===== config.mk =====
export PLATFORM = ihp-sg13g2
export DESIGN_NAME = tdm_mux_4_1_v
export DESIGN_NICKNAME = d
export VERILOG_FILES = /design/src/rtl/tdm_mux_pkg.sv /design/src/rtl/arb_4_v.sv /design/src/rtl/tdm_mux_4_1_v.sv
export SDC_FILE = /design/constraint.sdc
export NUM_CORES = 1
export LEC_CHECK = 0
export BUFFER_PORTS_ARGS = -buffer_cell sg13g2_buf_2
export CORE_AREA = 18 18 81 84
export DETAILED_ROUTE_END_ITERATION = 16
export DIE_AREA = 0 0 99 102
export PLACE_DENSITY = 0.74
export SKIP_CTS_REPAIR_TIMING = 1
export SLEW_MARGIN = 25
export SYNTH_ARGS = -nofsm -noshare
export SYNTH_HDL_FRONTEND = slang
export SYNTH_SLANG_ARGS = --single-unit

===== constraint.sdc =====
create_clock -name i_clk -period 2.3 [get_ports i_clk]
set_clock_uncertainty 0.15 [all_clocks]
set_input_delay 0.69 -clock i_clk [delete_from_list [all_inputs] [get_ports i_clk]]
set_output_delay 0.69 -clock i_clk [all_outputs]
set_load 0.05 [all_outputs]

===== src/rtl/tdm_mux_pkg.sv =====
// rtl/tdm_mux_pkg.sv - shared constants and controller states for the 4:1 tdm mux/demux pair
package tdm_mux_pkg;

    localparam int NUM_CH = 4;
    localparam int SEL_W  = 2;

    localparam logic [SEL_W-1:0] CH_A = 2'd0;
    localparam logic [SEL_W-1:0] CH_B = 2'd1;
    localparam logic [SEL_W-1:0] CH_C = 2'd2;
    localparam logic [SEL_W-1:0] CH_D = 2'd3;

    typedef enum logic {
        ST_EMPTY = 1'b0,
        ST_FULL  = 1'b1
    } tdm_state_t;

endpackage


===== src/rtl/arb_4_v.sv =====
// rtl/arb_4_v.sv - 4-way arbiter; round-robin from ptr with TDM_MUX_4_1_RR_EN, fixed priority a>b>c>d otherwise
module arb_4_v
    import tdm_mux_pkg::*;
(
    input  logic [NUM_CH-1:0] req,
    input  logic [SEL_W-1:0]  ptr,
    input  logic              enable,
    output logic [NUM_CH-1:0] grant,
    output logic [SEL_W-1:0]  grant_idx
);

    logic [SEL_W-1:0] start;

`ifdef TDM_MUX_4_1_RR_EN
    assign start = ptr;
`else
    // Fixed priority ignores the pointer; the search always begins at channel a.
    logic unused_ptr;
    assign unused_ptr = ^ptr;
    assign start      = CH_A;
`endif

    logic [SEL_W-1:0] k;
    logic             found;

    always_comb begin
        grant     = '0;
        grant_idx = '0;
        found     = 1'b0;
        k         = '0;
        for (int i = 0; i < NUM_CH; i++) begin
            k = start + SEL_W'(i);
            if (!found && enable && req[k]) begin
                found     = 1'b1;
                grant[k]  = 1'b1;
                grant_idx = k;
            end
        end
    end

endmodule


===== src/rtl/tdm_mux_4_1_v.sv =====
// rtl/tdm_mux_4_1_v.sv - 4:1 tdm mux with chip select and registered tagged output; TDM_MUX_4_1_RR_EN selects round-robin
module tdm_mux_4_1_v
    import tdm_mux_pkg::*;
#(
    parameter int DATA_W = 8
) (
    input  logic              i_clk,
    input  logic              i_rst,
    input  logic [DATA_W-1:0] i_a,
    input  logic [DATA_W-1:0] i_b,
    input  logic [DATA_W-1:0] i_c,
    input  logic [DATA_W-1:0] i_d,
    input  logic [NUM_CH-1:0] i_valid,
    output logic [NUM_CH-1:0] o_ready,
    input  logic              i_cs,
    input  logic              i_n_cs_0,
    input  logic              i_n_cs_1,
    output logic [DATA_W-1:0] o_data,
    output logic [SEL_W-1:0]  o_sel,
    output logic              o_valid,
    input  logic              i_ready
);

    tdm_state_t        state, state_nxt;
    logic              en;
    logic              load;
    logic [NUM_CH-1:0] grant;
    logic [SEL_W-1:0]  grant_idx;
    logic              grant_any;
    logic [SEL_W-1:0]  ptr;
    logic [DATA_W-1:0] data_sel;

    assign en   = i_cs & ~i_n_cs_0 & ~i_n_cs_1;
    // Reset is folded in here so no producer sees an accept while reset is asserted.
    assign load = en & (~o_valid | i_ready) & ~i_rst;

    arb_4_v u_arb (
        .req       (i_valid),
        .ptr       (ptr),
        .enable    (load),
        .grant     (grant),
        .grant_idx (grant_idx)
    );

    assign grant_any = |grant;
    assign o_ready   = grant;

`ifdef TDM_MUX_4_1_RR_EN
    always_ff @(posedge i_clk) begin
        if (i_rst)
            ptr <= CH_A;
        else if (grant_any)
            ptr <= grant_idx + SEL_W'(1);
    end
`else
    assign ptr = CH_A;
`endif

    always_comb begin
        data_sel = i_a;
        case (grant_idx)
            CH_A:    data_sel = i_a;
            CH_B:    data_sel = i_b;
            CH_C:    data_sel = i_c;
            default: data_sel = i_d;
        endcase
    end

    always_ff @(posedge i_clk) begin
        if (i_rst)
            state <= ST_EMPTY;
        else
            state <= state_nxt;
    end

    always_comb begin
        state_nxt = state;
        case (state)
            ST_EMPTY: if (grant_any) state_nxt = ST_FULL;
            ST_FULL:  if (i_ready && !grant_any) state_nxt = ST_EMPTY;
            default:  state_nxt = ST_EMPTY;
        endcase
    end

    always_comb begin
        o_valid = (state == ST_FULL);
    end

    always_ff @(posedge i_clk) begin
        if (i_rst) begin
            o_data <= '0;
            o_sel  <= '0;
        end else if (grant_any) begin
            o_data <= data_sel;
            o_sel  <= grant_idx;
        end
    end

endmodule


## Word-level counts from Yosys, hierarchy flattened

Index checks and enable logic that the tools add are counted.

- Bits in read-only memories: 0
- Bits in latches: 0
- Register bits: 11
- Bits in writable memories: 0
- Memories kept: 0
- Input bits: 42

- Mux-type cells: 14
- Div/mod/pow operators: 0
- Eq/ne operators: 2
- Reduce and logical (&&, ||, !) cells: 14
- Shift operators: 0
- Bitwise operators: 9
- $mul: 0
- Magnitude comparators: 0
- Add/subtract/negate cells: 0

Operator list:

| kind | number |
|---|---|
| $pmux 8 s3 | 1 |
| $logic_and 1x1->1 | 8 |
| $mux 1 | 7 |
| $mux 2 | 3 |
| $and 1x1->1 | 4 |
| $logic_not 1->1 | 4 |
| $mux 4 | 1 |
| $not 1->1 | 4 |
| $reduce_or 4->1 | 1 |
| $mux 3 | 1 |
| $eq 2x1->1 const B | 1 |
| $eq 2x2->1 const B | 1 |
| $logic_not 2->1 | 1 |
| $pmux 1 s2 | 1 |
| $or 1x1->1 | 1 |

## Logic depth before layout (Yosys ltp)

Gate-level depths: netlist of the first run.

- Depth after elaboration: 24
- Gate-level depth with buffers: 6
- Mapped depth without buffers: 4

## Modules after synthesis

A second synthesis of the first run with hierarchy kept.

- Cells, all modules: 73
- Area total of the unflattened synthesis: 1346.3 um^2

By module, submodules not included:

| module | times used | area each (um^2) | cells each |
|---|---|---|---|
| tdm_mux_4_1_v | 1 | 1230.2 | 62 |
| arb_4_v | 1 | 116.1 | 11 |

## Worst setup path before layout of the first run

OpenSTA, ideal clock, no wires.

- Path kind: input to output
- Start point: input i_n_cs_0
- End point: output o_ready[2]
- Cell stages on the path: 4
- Path buffers: 1
- Setup slack: -0.134 ns
- Data arrival time: 1.594 ns
- Cell sequence: nand2b_2 -> or4_1 -> buf_2 -> nor3_1

- Word-level cells in the longest chain between the ends: 16

RTL lines:

| item | RTL line | text |
|---|---|---|
| from (decl) | tdm_mux_4_1_v.sv:16 | `input logic i_n_cs_0,` |
| $not 1->1 * | tdm_mux_4_1_v.sv:33 | `assign en = i_cs & ~i_n_cs_0 & ~i_n_cs_1;` |
| $and 1x1->1 * (2 in a row) | tdm_mux_4_1_v.sv:33 |  |
| $and 1x1->1 * (2 in a row) | tdm_mux_4_1_v.sv:35 | `assign load = en & (~o_valid \| i_ready) & ~i_rst;` |
| $logic_and 1x1->1 | arb_4_v.sv:33 | `if (!found && enable && req[k]) begin` |
| $mux 1 | arb_4_v.sv:33 |  |
| $logic_not 1->1 | arb_4_v.sv:33 |  |
| $logic_and 1x1->1 (2 in a row) | arb_4_v.sv:33 |  |
| $mux 1 | arb_4_v.sv:33 |  |
| $logic_not 1->1 | arb_4_v.sv:33 |  |
| $logic_and 1x1->1 * (2 in a row) | arb_4_v.sv:33 |  |
| $mux 3 * | arb_4_v.sv:33 |  |
| $mux 4 * | arb_4_v.sv:33 |  |
| to (decl) | tdm_mux_4_1_v.sv:14 | `output logic [NUM_CH-1:0] o_ready,` |

Mark *: on every way between the ends. The rest lies on a longest branch, timed or not.

## Final worst setup path of the first run

Same ends and word-level chain as after synthesis.

==> results by group, run 1 <==
Power
  – Cell area power density: between 150 and 200 nW/um2
  – Clock power share: 16.2%
  – Sw Ratio: between 20 and 25%
  – P_int: roughly 0.00033 W
  – Sequential share of power: a little over three fifths
  – Peak supply drop: around 2.6 mV
  – Final Total Pwr: ~0.00043 W
  – NetSw: between 0.00009 and 0.0001 W
  – Combinational share of power: a little over a fifth
  – Leak: 119 nW

STA
  – Max Slew Vio Count: 0
  – Pins over their fanout limit: 0
  – RSZ-0062 raised after global routing: false
  – Final Setup Violations: 0
  – Fmax: roughly 450 MHz
  – Hold Vio Cnt, Final: 0
  – Slew @ Worst Pin: roughly 0.22 ns
  – Final TNS setup: 0 ns
  – Max-slew headroom: about nine tenths
  – Min Clock Period, post-route: about 2.2 ns
  – Period utilization: between 90% and 100%

Run status
  – Outcome: complete, no violations

Setup path
  – Crit path kind: in -> out
  – FF-to-FF setup slack: ~0.9 ns
  – CP startpoint kind: input pin
  – Crit path max-delay family: simple AND/OR/NAND/NOR gates
  – Crit path buffers/inverters: 2
  – Worst path cell trace: buf_2 -> nand2b_2 -> or4_1 -> nor3_2 -> buf_2
  – Reg-to-reg critical path endpoint: o_sel[1]
  – Worst R2R Path Depth: 6
  – CP endpoint kind: output port
  – Crit path DAT: between 1 and 1.5 ns
  – Worst EP required: around 1.5 ns
  – Critical path's slowest cell: or4_1
  – Max incr delay on CP: ~0.24 ns
  – Crit Path Max Fanout: 3
  – Most frequent CP cell: buf_2
  – Reg2reg start: o_valid

Min path
  – Hold endpoint: o_data[6]
  – Worst Hold Launch: o_data[6]
  – Min-Delay Path Class: reg -> reg
  – Number of cells on the worst hold path: 2

Floorplan
  – DIE WIDTH: around 99 um
  – Die area: about 10000 um2
  – # Taps: 0
  – Core Footprint: approximately 4000 um2
  – IO Count: 57
  – Site row count: 17
  – Die H: just over 100 um
  – Initial cell density of the core: approximately 40%

Final layout
  – # diodes: 0
  – Layout Area Growth over Synthesis: 34.5%
  – Most frequent cells in the layout: 59 x buf_2, 16 x nand2b_1, 13 x buf_1, 11 x dfrbpq_1, 11 x tiehi
  – Layout cell share with drive strength beyond 1: 43.4%
  – Filler instances: ~260
  – Nets: around 230
  – Multi-input combinational cell area: ~930 um2
  – Most common cell after layout, fill and taps aside: buf_2
  – Register cell area after layout: 539 um2

Clock tree
  – Sink Count: 11
  – Clock Tree Buf Depth: 2
  – CTS buffer count: 3
  – Root buffer selected by CTS: buf_2
  – Worst skew pair latency: 0.16 ns
  – CTS tree: done
  – Clock transition at path regs: ~0.06 ns
  – H-tree Lvls: 1

Yosys
  – Synth Register Bits: 11
  – Synth warnings: 1
  – Syn_area_per_cell: about 15 um2
  – Cell Area, Synth: 1640 um2
  – Cells after Synth: around 110
  – Sequential fraction of the synthesis area: 32.8%
  – Synth unique cells: 25

Global routing
  – First-pass GRT wire length: approximately 7000 um
  – Congestion Overflow GR: 0
  – Vias in the first global route: 1063
  – Largest net degree at the start of global routing: 9
  – Initial antenna violation count: 0
  – Total GRT Usage: 6.38%

Routing
  – DR vias: approximately 1000
  – Routed len/inst: 25.0 um
  – DR iter-0 viols: 45
  – Antenna Nets Post-Route: 0
  – Vias per cell: roughly 5.6
  – First-pass DRT Iterations: 4
  – Drt total wl: ~4500 um
  – DRC: 0

Place
  – Dpl hpwl: around 3800 um
  – RePlAce Congestion: 0.583
  – Port Buffers: between 50 and 60

Run
  – Max_cap viols: 0
-- state kept, by name, indices dropped and copies added (netlist names) --
register / flops
o_sel: 2
o_valid: 1
o_data: 8
-- how the worst max path moves through the flow --
stage | end | cells after the start | slack, ns | from
finish | o_ready[2] | 5 | 0.1 | i_n_cs_0
global route | o_ready[3] | 5 | 0.07 | i_n_cs_0
CTS | o_ready[2] | 5 | 0.09 | i_n_cs_0
detailed placement | o_ready[2] | 5 | 0.1 | i_n_cs_0
global placement | o_ready[3] | 5 | 0.11 | i_n_cs_0
floorplan | o_ready[3] | 4 | 0.02 | i_n_cs_0
-- per-stage QoR --
step           utilization (%)  setup WS, ns  cell area [um2]  cells  hold WS, ns
2_1_floorplan                -        0.0190             1730    119        0.250
3_3_place_gp              54.3         0.111             2180    178        0.126
3_5_place_dp              54.3        0.0950             2180    178        0.126
4_1_cts                   55.1        0.0933             2210    182        0.146
5_1_grt                   55.1        0.0690             2210    182        0.161
6_report                  55.1        0.0953             2210    182        0.142
-- cell families (layout without fill, tap and decap cells) --
family | count (synthesis) | after routing | share of synthesized area [%]
DFF | 11 | 11 | 32.8
AOI/OAI and AO/OA | 37 | 37 | 26.6
buffers and inverters | 14 | 77 | 10.8
other | 1 | 11 | 0.442
and+or+nand+nor | 46 | 46 | 29.3
-- cell type report --
| cell class | count | share of cell area, % |
|---|---|---|
| inverter | 4 | 0.986 |
| timing repair buffer | 69 | 27.3 |
| clock inverter | 1 | 0.247 |
| sequential | 11 | 24.4 |
| clock buffer | 3 | 1.23 |
| multi-input combinational | 83 | 42.2 |
| tie | 11 | 3.62 |
-- power groups by stage --
stage	registers (W)	logic (W)	clock network [W]
3_3_place_gp	0.000271	0.0000864	0
2_1_floorplan	0.000281	0.0000450	0
6_report	0.000266	0.0000902	0.0000689
3_5_place_dp	0.000272	0.0000889	0
4_1_cts	0.000266	0.0000895	0.0000703
5_1_grt	0.000266	0.0000981	0.0000780
-- layer usage --
| layer | GRT usage [%] | wire length, um | part of all wire (%) | up-vias |
|---|---|---|---|---|
| Metal1 | - | - | - | 533 |
| Metal2 | 18.0 | 2510 | 55 | 441 |
| Metal3 | 8.55 | 1790 | 39 | 48 |
| Metal4 | 0 | 236 | 5.2 | 2 |
| Metal5 | 0 | 12 | 0.26 | - |
-- Yosys cell counts --
cell type,instances,area share [%]
a21o_1,1,0.77
a21oi_1,9,5.0
a21oi_2,8,7.1
a221oi_1,10,8.8
and2_1,1,0.55
and3_1,1,0.77
buf_1,3,1.3
buf_16,1,2.8
buf_2,3,1.7
buf_8,2,2.9
dfrbpq_1,11,33
dlygate4sd1_1,1,0.88
inv_1,4,1.3
nand2_1,9,4.0
nand2b_1,16,8.8
nand2b_2,2,1.8
nor2_1,2,0.88
nor2b_1,1,0.55
nor3_1,4,2.2
nor3_2,7,7.0
nor4_2,1,1.3
o21ai_1,9,5.0
or2_1,1,0.55
or4_1,1,0.88
tiehi,1,0.44
-- worst reg2reg max path: stages (launching register included) --
cell and delay (ns):
dfrbpq_1 0.19, nor2b_1 0.11, nor4_2 0.17, buf_1 0.17, buf_1 0.23, o21ai_1 0.09
a221oi_1 0.14
Power figures use the tool's default switching activity.
==> run 2, diff against run 1 <==
--- a/config.mk
+++ b/config.mk
@@ -10,5 +10,5 @@
 export DETAILED_ROUTE_END_ITERATION = 16
 export DIE_AREA = 0 0 99 102
-export PLACE_DENSITY = 0.74
+export PLACE_DENSITY_LB_ADDON = 0.2
 export SKIP_CTS_REPAIR_TIMING = 1
 export SLEW_MARGIN = 25
==> constraint.sdc (replaced) <==
create_clock -name i_clk -period 2.3 [get_ports i_clk]
set_clock_uncertainty 0.15 [all_clocks]
set_input_delay 0.23 -clock i_clk [delete_from_list [all_inputs] [get_ports i_clk]]
set_output_delay 0.23 -clock i_clk [all_outputs]
set_load 0.05 [all_outputs]
==> results by group, run 2 (synthesis results as in run 1) <==
Run status
  – Outcome: complete, no violations (unchanged)

Global routing
  – Vias in the first global route: 1029 (was 1063)
  – Total GRT Usage: 6.40% (was 6.38%)
  – First-pass GRT wire length: 7050 um (was 7010 um)
  – Largest net degree at the start of global routing: 9 (unchanged)
  – Initial antenna violation count: 0 (unchanged)
  – Congestion Overflow GR: 0 (unchanged)

Power
  – Peak supply drop: 2.13 mV (was 2.61 mV)
  – Cell area power density: 195 nW/um2 (was 193 nW/um2)
  – Leak: 122 nW (was 119 nW)

Clock tree
  – Clock Tree Buf Depth: 2 (unchanged)
  – H-tree Lvls: 1 (unchanged)
  – CTS tree: done (unchanged)
  – Sink Count: 11 (unchanged)
  – Worst skew pair latency: 0.16 ns (about the same)
  – Clock transition at path regs: 0.07 ns (was 0.06 ns)
  – CTS buffer count: 3 (unchanged)
  – Root buffer selected by CTS: buf_2 (unchanged)

Final layout
  – Nets: 224 (was 225)
  – Fin area: 2190 um2 (was 2210 um2)
  – Most frequent cells in the layout: 59 x buf_2, 16 x nand2b_1, 12 x buf_1, 11 x dfrbpq_1, 11 x tiehi (was 59 x buf_2, 16 x nand2b_1, 13 x buf_1, 11 x dfrbpq_1, 11 x tiehi)
  – Filler instances: 261 (was 257)
  – Layout Area Growth over Synthesis: 33.1% (was 34.5%)
  – Fin cells: 181 (was 182)
  – Layout cell share with drive strength beyond 1: 42.5% (was 43.4%)
  – Max reg flops: 8 (unchanged)
  – # diodes: 0 (unchanged)
  – Biggest register: o_data (unchanged)
  – Most common cell after layout, fill and taps aside: buf_2 (unchanged)

Run
  – Max_cap viols: 0 (unchanged)

Place
  – Post-place setup slack: 0.796 ns (was 0.0950 ns)
  – Port Buffers: 56 (unchanged)
  – Dpl hpwl: 3860 um (was 3810 um)
  – Dpl cell area: 2150 um2 (was 2180 um2)
  – RePlAce Congestion: 0.532 (was 0.583)
  – Placed cell count: 177 (was 178)

Setup path
  – CP startpoint kind: register (was input pin)
  – Worst EP required: 1.92 ns (was 1.46 ns)
  – Crit path DAT: 1.06 ns (was 1.36 ns)
  – Worst R2R Path Depth: 5 (was 6)
  – Crit Path Max Fanout: 7 (was 3)
  – Crit path kind: reg -> out (was in -> out)
  – CP endpoint kind: output port (unchanged)

STA
  – Final TNS setup: 0 ns (unchanged)
  – Period utilization: 62.7% (was 95.9%)
  – Max Slew Vio Count: 0 (unchanged)
  – Fmax: 694 MHz (was 454 MHz)
  – Pins over their fanout limit: 0 (unchanged)
  – Final Setup Violations: 0 (unchanged)
  – Hold Vio Cnt, Final: 0 (unchanged)
  – Max-slew headroom: 87.3% (was 91.2%)
  – Fin Hold WS: 0.0807 ns (was 0.142 ns)
  – Fin worst setup slack: 0.859 ns (was 0.0953 ns)
  – Min Clock Period, post-route: 1.44 ns (was 2.20 ns)
  – RSZ-0062 raised after global routing: false (unchanged)
  – Slew @ Worst Pin: 0.319 ns (was 0.220 ns)

Routing
  – DRC: 0 (unchanged)
  – DR vias: 984 (was 1024)
  – DR iter-0 viols: 53 (was 45)
  – Antenna Nets Post-Route: 0 (unchanged)
  – Vias per cell: 5.44 (was 5.63)
  – First-pass DRT Iterations: 4 (unchanged)
  – Routed len/inst: 25.5 um (was 25.0 um)
  – Drt total wl: 4620 um (was 4550 um)

Min path
  – Number of cells on the worst hold path: 2 (unchanged)
  – Min-Delay Path Class: in -> reg (was reg -> reg)

Floorplan
  – IO Count: 57 (unchanged)
  – # Taps: 0 (unchanged)
  – Die H: 102 um (unchanged)
  – Core Footprint: 4010 um2 (unchanged)
  – Initial cell density of the core: 41.0% (unchanged)
  – DIE WIDTH: 99 um (unchanged)
  – Site row count: 17 (unchanged)
  – Die area: 10100 um2 (unchanged)
## run 2: cell count changes in the layout (fill, tap and decap cells not counted)
cell / change
nor3_1: +2
nor3_2: -2
buf_1: -1
## run 2: power by group
part,switching [W],total (W),internal (W)
clock,0.0000427,0.0000703,0.0000275
combinational,0.0000498,0.0000888,0.0000390
sequential,0.00000239,0.000266,0.000264
## run 2: cell type report
cell class	count	area (um2)	area share [%]
Clock inverter	1	5.44	0.249
Sequential cell	11	539	24.6
Multi-Input combinational cell	83	918	42.0
Timing Repair Buffer	68	595	27.2
Clock buffer	3	27.2	1.24
Inverter	4	21.8	0.996
Tie cell	11	79.8	3.65
## run 2: worst paths after layout
| check | slack [ns] | to | startpoint |
|---|---|---|---|
| worst max-delay path | 0.86 | o_ready[3] | o_valid |
| worst min-delay path | 0.08 | o_valid | i_rst |
| worst max register to register | 0.96 | o_sel[0] | o_valid |
| worst min register to register | 0.15 | o_data[1] | o_data[1] |
## run 2: worst max-delay path, stage by stage (launching register included)
cell	delay, ns
dfrbpq_1	0.19
nor2b_1	0.10
nor4_2	0.27
and3_1	0.19
buf_2	0.15
## run 2: per-stage QoR
step / utilization [%] / power (W)
2_1_floorplan: - / 0.000326
3_3_place_gp: 53.7 / 0.000358
3_5_place_dp: 53.7 / 0.000360
4_1_cts: 54.5 / 0.000427
5_1_grt: 54.5 / 0.000442
6_report: 54.5 / 0.000425
## run 2: routing by layer
| metal | wire (um) | global-route usage, % |
|---|---|---|
| Metal4 | 114 | 0 |
| Metal2 | 2620 | 17.1 |
| Metal3 | 1880 | 9.33 |
| Metal5 | 0 | 0 |
==> run 3, diff against run 2 <==
Settings changed: CORE_AREA 18 18 81 84 to unset, CORE_MARGIN set to 18, CORE_UTILIZATION set to 42, DIE_AREA 0 0 99 102 to unset.
Clock period 2.3 ns to 1.2 ns, I/O delays scaled along.
==> results by group, run 3 (synthesis results as in run 1) <==
Routing
  – First-pass DRT Iterations: 4 (unchanged)
  – DR vias: 1028 (was 984)
  – Routed len/inst: 23.7 um (was 25.5 um)
  – DRC: 0 (unchanged)
  – DR iter-0 viols: 54 (was 53)
  – Drt total wl: 4530 um (was 4620 um)
  – Vias per cell: 5.38 (was 5.44)
  – Antenna Nets Post-Route: 0 (unchanged)

Setup path
  – Worst R2R Path Depth: 7 (was 5)
  – Crit path max-delay family: simple AND/OR/NAND/NOR gates (unchanged)
  – CP endpoint kind: output port (unchanged)
  – Worst path cell trace: nor2b_2 -> or4_1 -> buf_2 -> nor3_2 -> buf_8 (was nor2b_1 -> nor4_2 -> and3_1 -> buf_2)
  – Reg-to-reg critical path endpoint: o_data[2] (was o_sel[0])
  – Reg2reg start: o_valid (unchanged)
  – Critical path's slowest cell: dfrbpq_2 (was nor4_2)
  – Worst EP required: 0.93 ns (was 1.92 ns)
  – Crit path buffers/inverters: 2 (was 1)
  – Max incr delay on CP: 0.20 ns (was 0.27 ns)
  – Crit path kind: reg -> out (unchanged)
  – Crit Path Max Fanout: 5 (was 7)
  – Crit path DAT: 0.99 ns (was 1.06 ns)
  – CP startpoint: o_valid (unchanged)
  – CP startpoint kind: register (unchanged)
  – FF-to-FF setup slack: 0.05 ns (was 0.96 ns)

Place
  – Dpl cell area: 2240 um2 (was 2150 um2)
  – Dpl hpwl: 3850 um (was 3860 um)
  – RePlAce Congestion: 0.564 (was 0.532)
  – Post-place setup slack: 0.0312 ns (was 0.796 ns)
  – Port Buffers: 56 (unchanged)

Clock tree
  – Clock Tree Buf Depth: 2 (unchanged)
  – CTS tree: done (unchanged)
  – Sink Count: 11 (unchanged)
  – Clock transition at path regs: 0.07 ns (about the same)
  – Root buffer selected by CTS: buf_2 (unchanged)
  – CTS buffer count: 3 (unchanged)
  – H-tree Lvls: 1 (unchanged)
  – Worst skew pair latency: 0.17 ns (was 0.16 ns)

Global routing
  – First-pass GRT wire length: 7090 um (was 7050 um)
  – Largest net degree at the start of global routing: 9 (unchanged)
  – Initial antenna violation count: 0 (unchanged)
  – Total GRT Usage: 6.74% (was 6.40%)
  – Congestion Overflow GR: 0 (unchanged)
  – Vias in the first global route: 1118 (was 1029)

Final layout
  – Post-layout util: 63.3% (was 54.5%)
  – Layout cell share with drive strength beyond 1: 46.6% (was 42.5%)
  – Layout Area Growth over Synthesis: 44.3% (was 33.1%)
  – Fin area: 2370 um2 (was 2190 um2)
  – Max reg flops: 8 (unchanged)
  – Biggest register: o_data (unchanged)
  – Filler instances: 218 (was 261)
  – Nets: 234 (was 224)
  – # diodes: 0 (unchanged)
  – Most frequent cells in the layout: 60 x buf_2, 16 x nand2b_1, 14 x buf_1, 11 x tiehi (was 59 x buf_2, 16 x nand2b_1, 12 x buf_1, 11 x dfrbpq_1, 11 x tiehi)
  – Most common cell after layout, fill and taps aside: buf_2 (unchanged)

Run status
  – Outcome: finished with violations (was complete, no violations)
  – Failing checks: negative setup slack

STA
  – Final Setup Violations: 2 (was 0)
  – Hold Vio Cnt, Final: 0 (unchanged)
  – Period utilization: 105%
  – Slew @ Worst Pin: 0.177 ns (was 0.319 ns)
  – Max-slew headroom: 92.9% (was 87.3%)
  – Fmax: approximately 800 MHz
  – RSZ-0062 raised after global routing: true (was false)
  – Fin worst setup slack: -0.0561 ns (was 0.859 ns)
  – Min Clock Period, post-route: 1.26 ns
  – Pins over their fanout limit: 0 (unchanged)
  – Max Slew Vio Count: 0 (unchanged)

Floorplan
  – Site row count: 16 (was 17)
  – DIE WIDTH: 98.5 um (was 99 um)
  – Die H: 98.5 um (was 102 um)
  – # Taps: 0 (unchanged)
  – IO Count: 57 (unchanged)
  – Initial cell density of the core: 43.8% (was 41.0%)
  – Core Footprint: 3740 um2 (was 4010 um2)
  – Die area: 9710 um2 (was 10100 um2)

Min path
  – Worst Hold Launch: i_n_cs_1 (was i_rst)
  – Min-Delay Path Class: in -> reg (unchanged)
  – Hold endpoint: o_valid (unchanged)
  – Number of cells on the worst hold path: 4 (was 2)

Run
  – Max_cap viols: 0 (unchanged)

Power
  – Final Total Pwr: 0.000832 W (was 0.000425 W)
  – Leak: 99.3 nW (was 122 nW)
  – Cell area power density: 351 nW/um2 (was 195 nW/um2)
  – Peak supply drop: 3.83 mV (was 2.13 mV)
-- run 3: final cells by class --
class	instances	area, um2	share of cell area, %
Sequential cell	11	541	22.8
Tie cell	11	79.8	3.37
Multi-Input combinational cell	83	936	39.5
Timing Repair Buffer	78	758	32.0
Clock buffer	3	27.2	1.15
Inverter	4	21.8	0.919
Clock inverter	1	5.44	0.230
-- run 3: layer usage --
layer / global-route usage, % / wire length, um / share of wire (%)
Metal5: 0 / 0 / 0
Metal4: 0.0518 / 162 / 3.6
Metal3: 10.1 / 1860 / 41
Metal2: 17.9 / 2500 / 55
-- run 3: how the worst max path moves through the flow --
| stage | end | cells past startpoint |
|---|---|---|
| after CTS | o_ready[3] | 5 |
| after floorplan | o_ready[3] | 4 |
| after detailed placement | o_ready[1] | 6 |
| after global routing | o_ready[1] | 5 |
| after global placement | o_ready[2] | 6 |
| final | o_ready[1] | 5 |
-- run 3: report_power, final --
| part | internal, W | switching (W) | total [W] |
|---|---|---|---|
| clock | 0.0000529 | 0.0000899 | 0.000143 |
| combinational | 0.0000828 | 0.0000966 | 0.000179 |
| sequential | 0.000506 | 0.00000422 | 0.000510 |
-- run 3: metrics by stage --
| step | hold slack, ns | std cells | TNS (ns) |
|---|---|---|---|
| 6_report | 0.0199 | 191 | -0.0967 |
| 2_1_floorplan | 0.0287 | 119 | -0.108 |
| 4_1_cts | -0.0233 | 187 | -0.457 |
| 3_3_place_gp | 0.127 | 183 | 0 |
| 3_5_place_dp | 0.129 | 183 | 0 |
| 5_1_grt | 0.0353 | 191 | -0.456 |
-- run 3: tightest hold or removal path: cells and delay by family --
kind,cells,cell delay [ns]
and+or+nand+nor,2,0.08
buffers and inverters,1,0.07
AOI/OAI and AO/OA,1,0.05
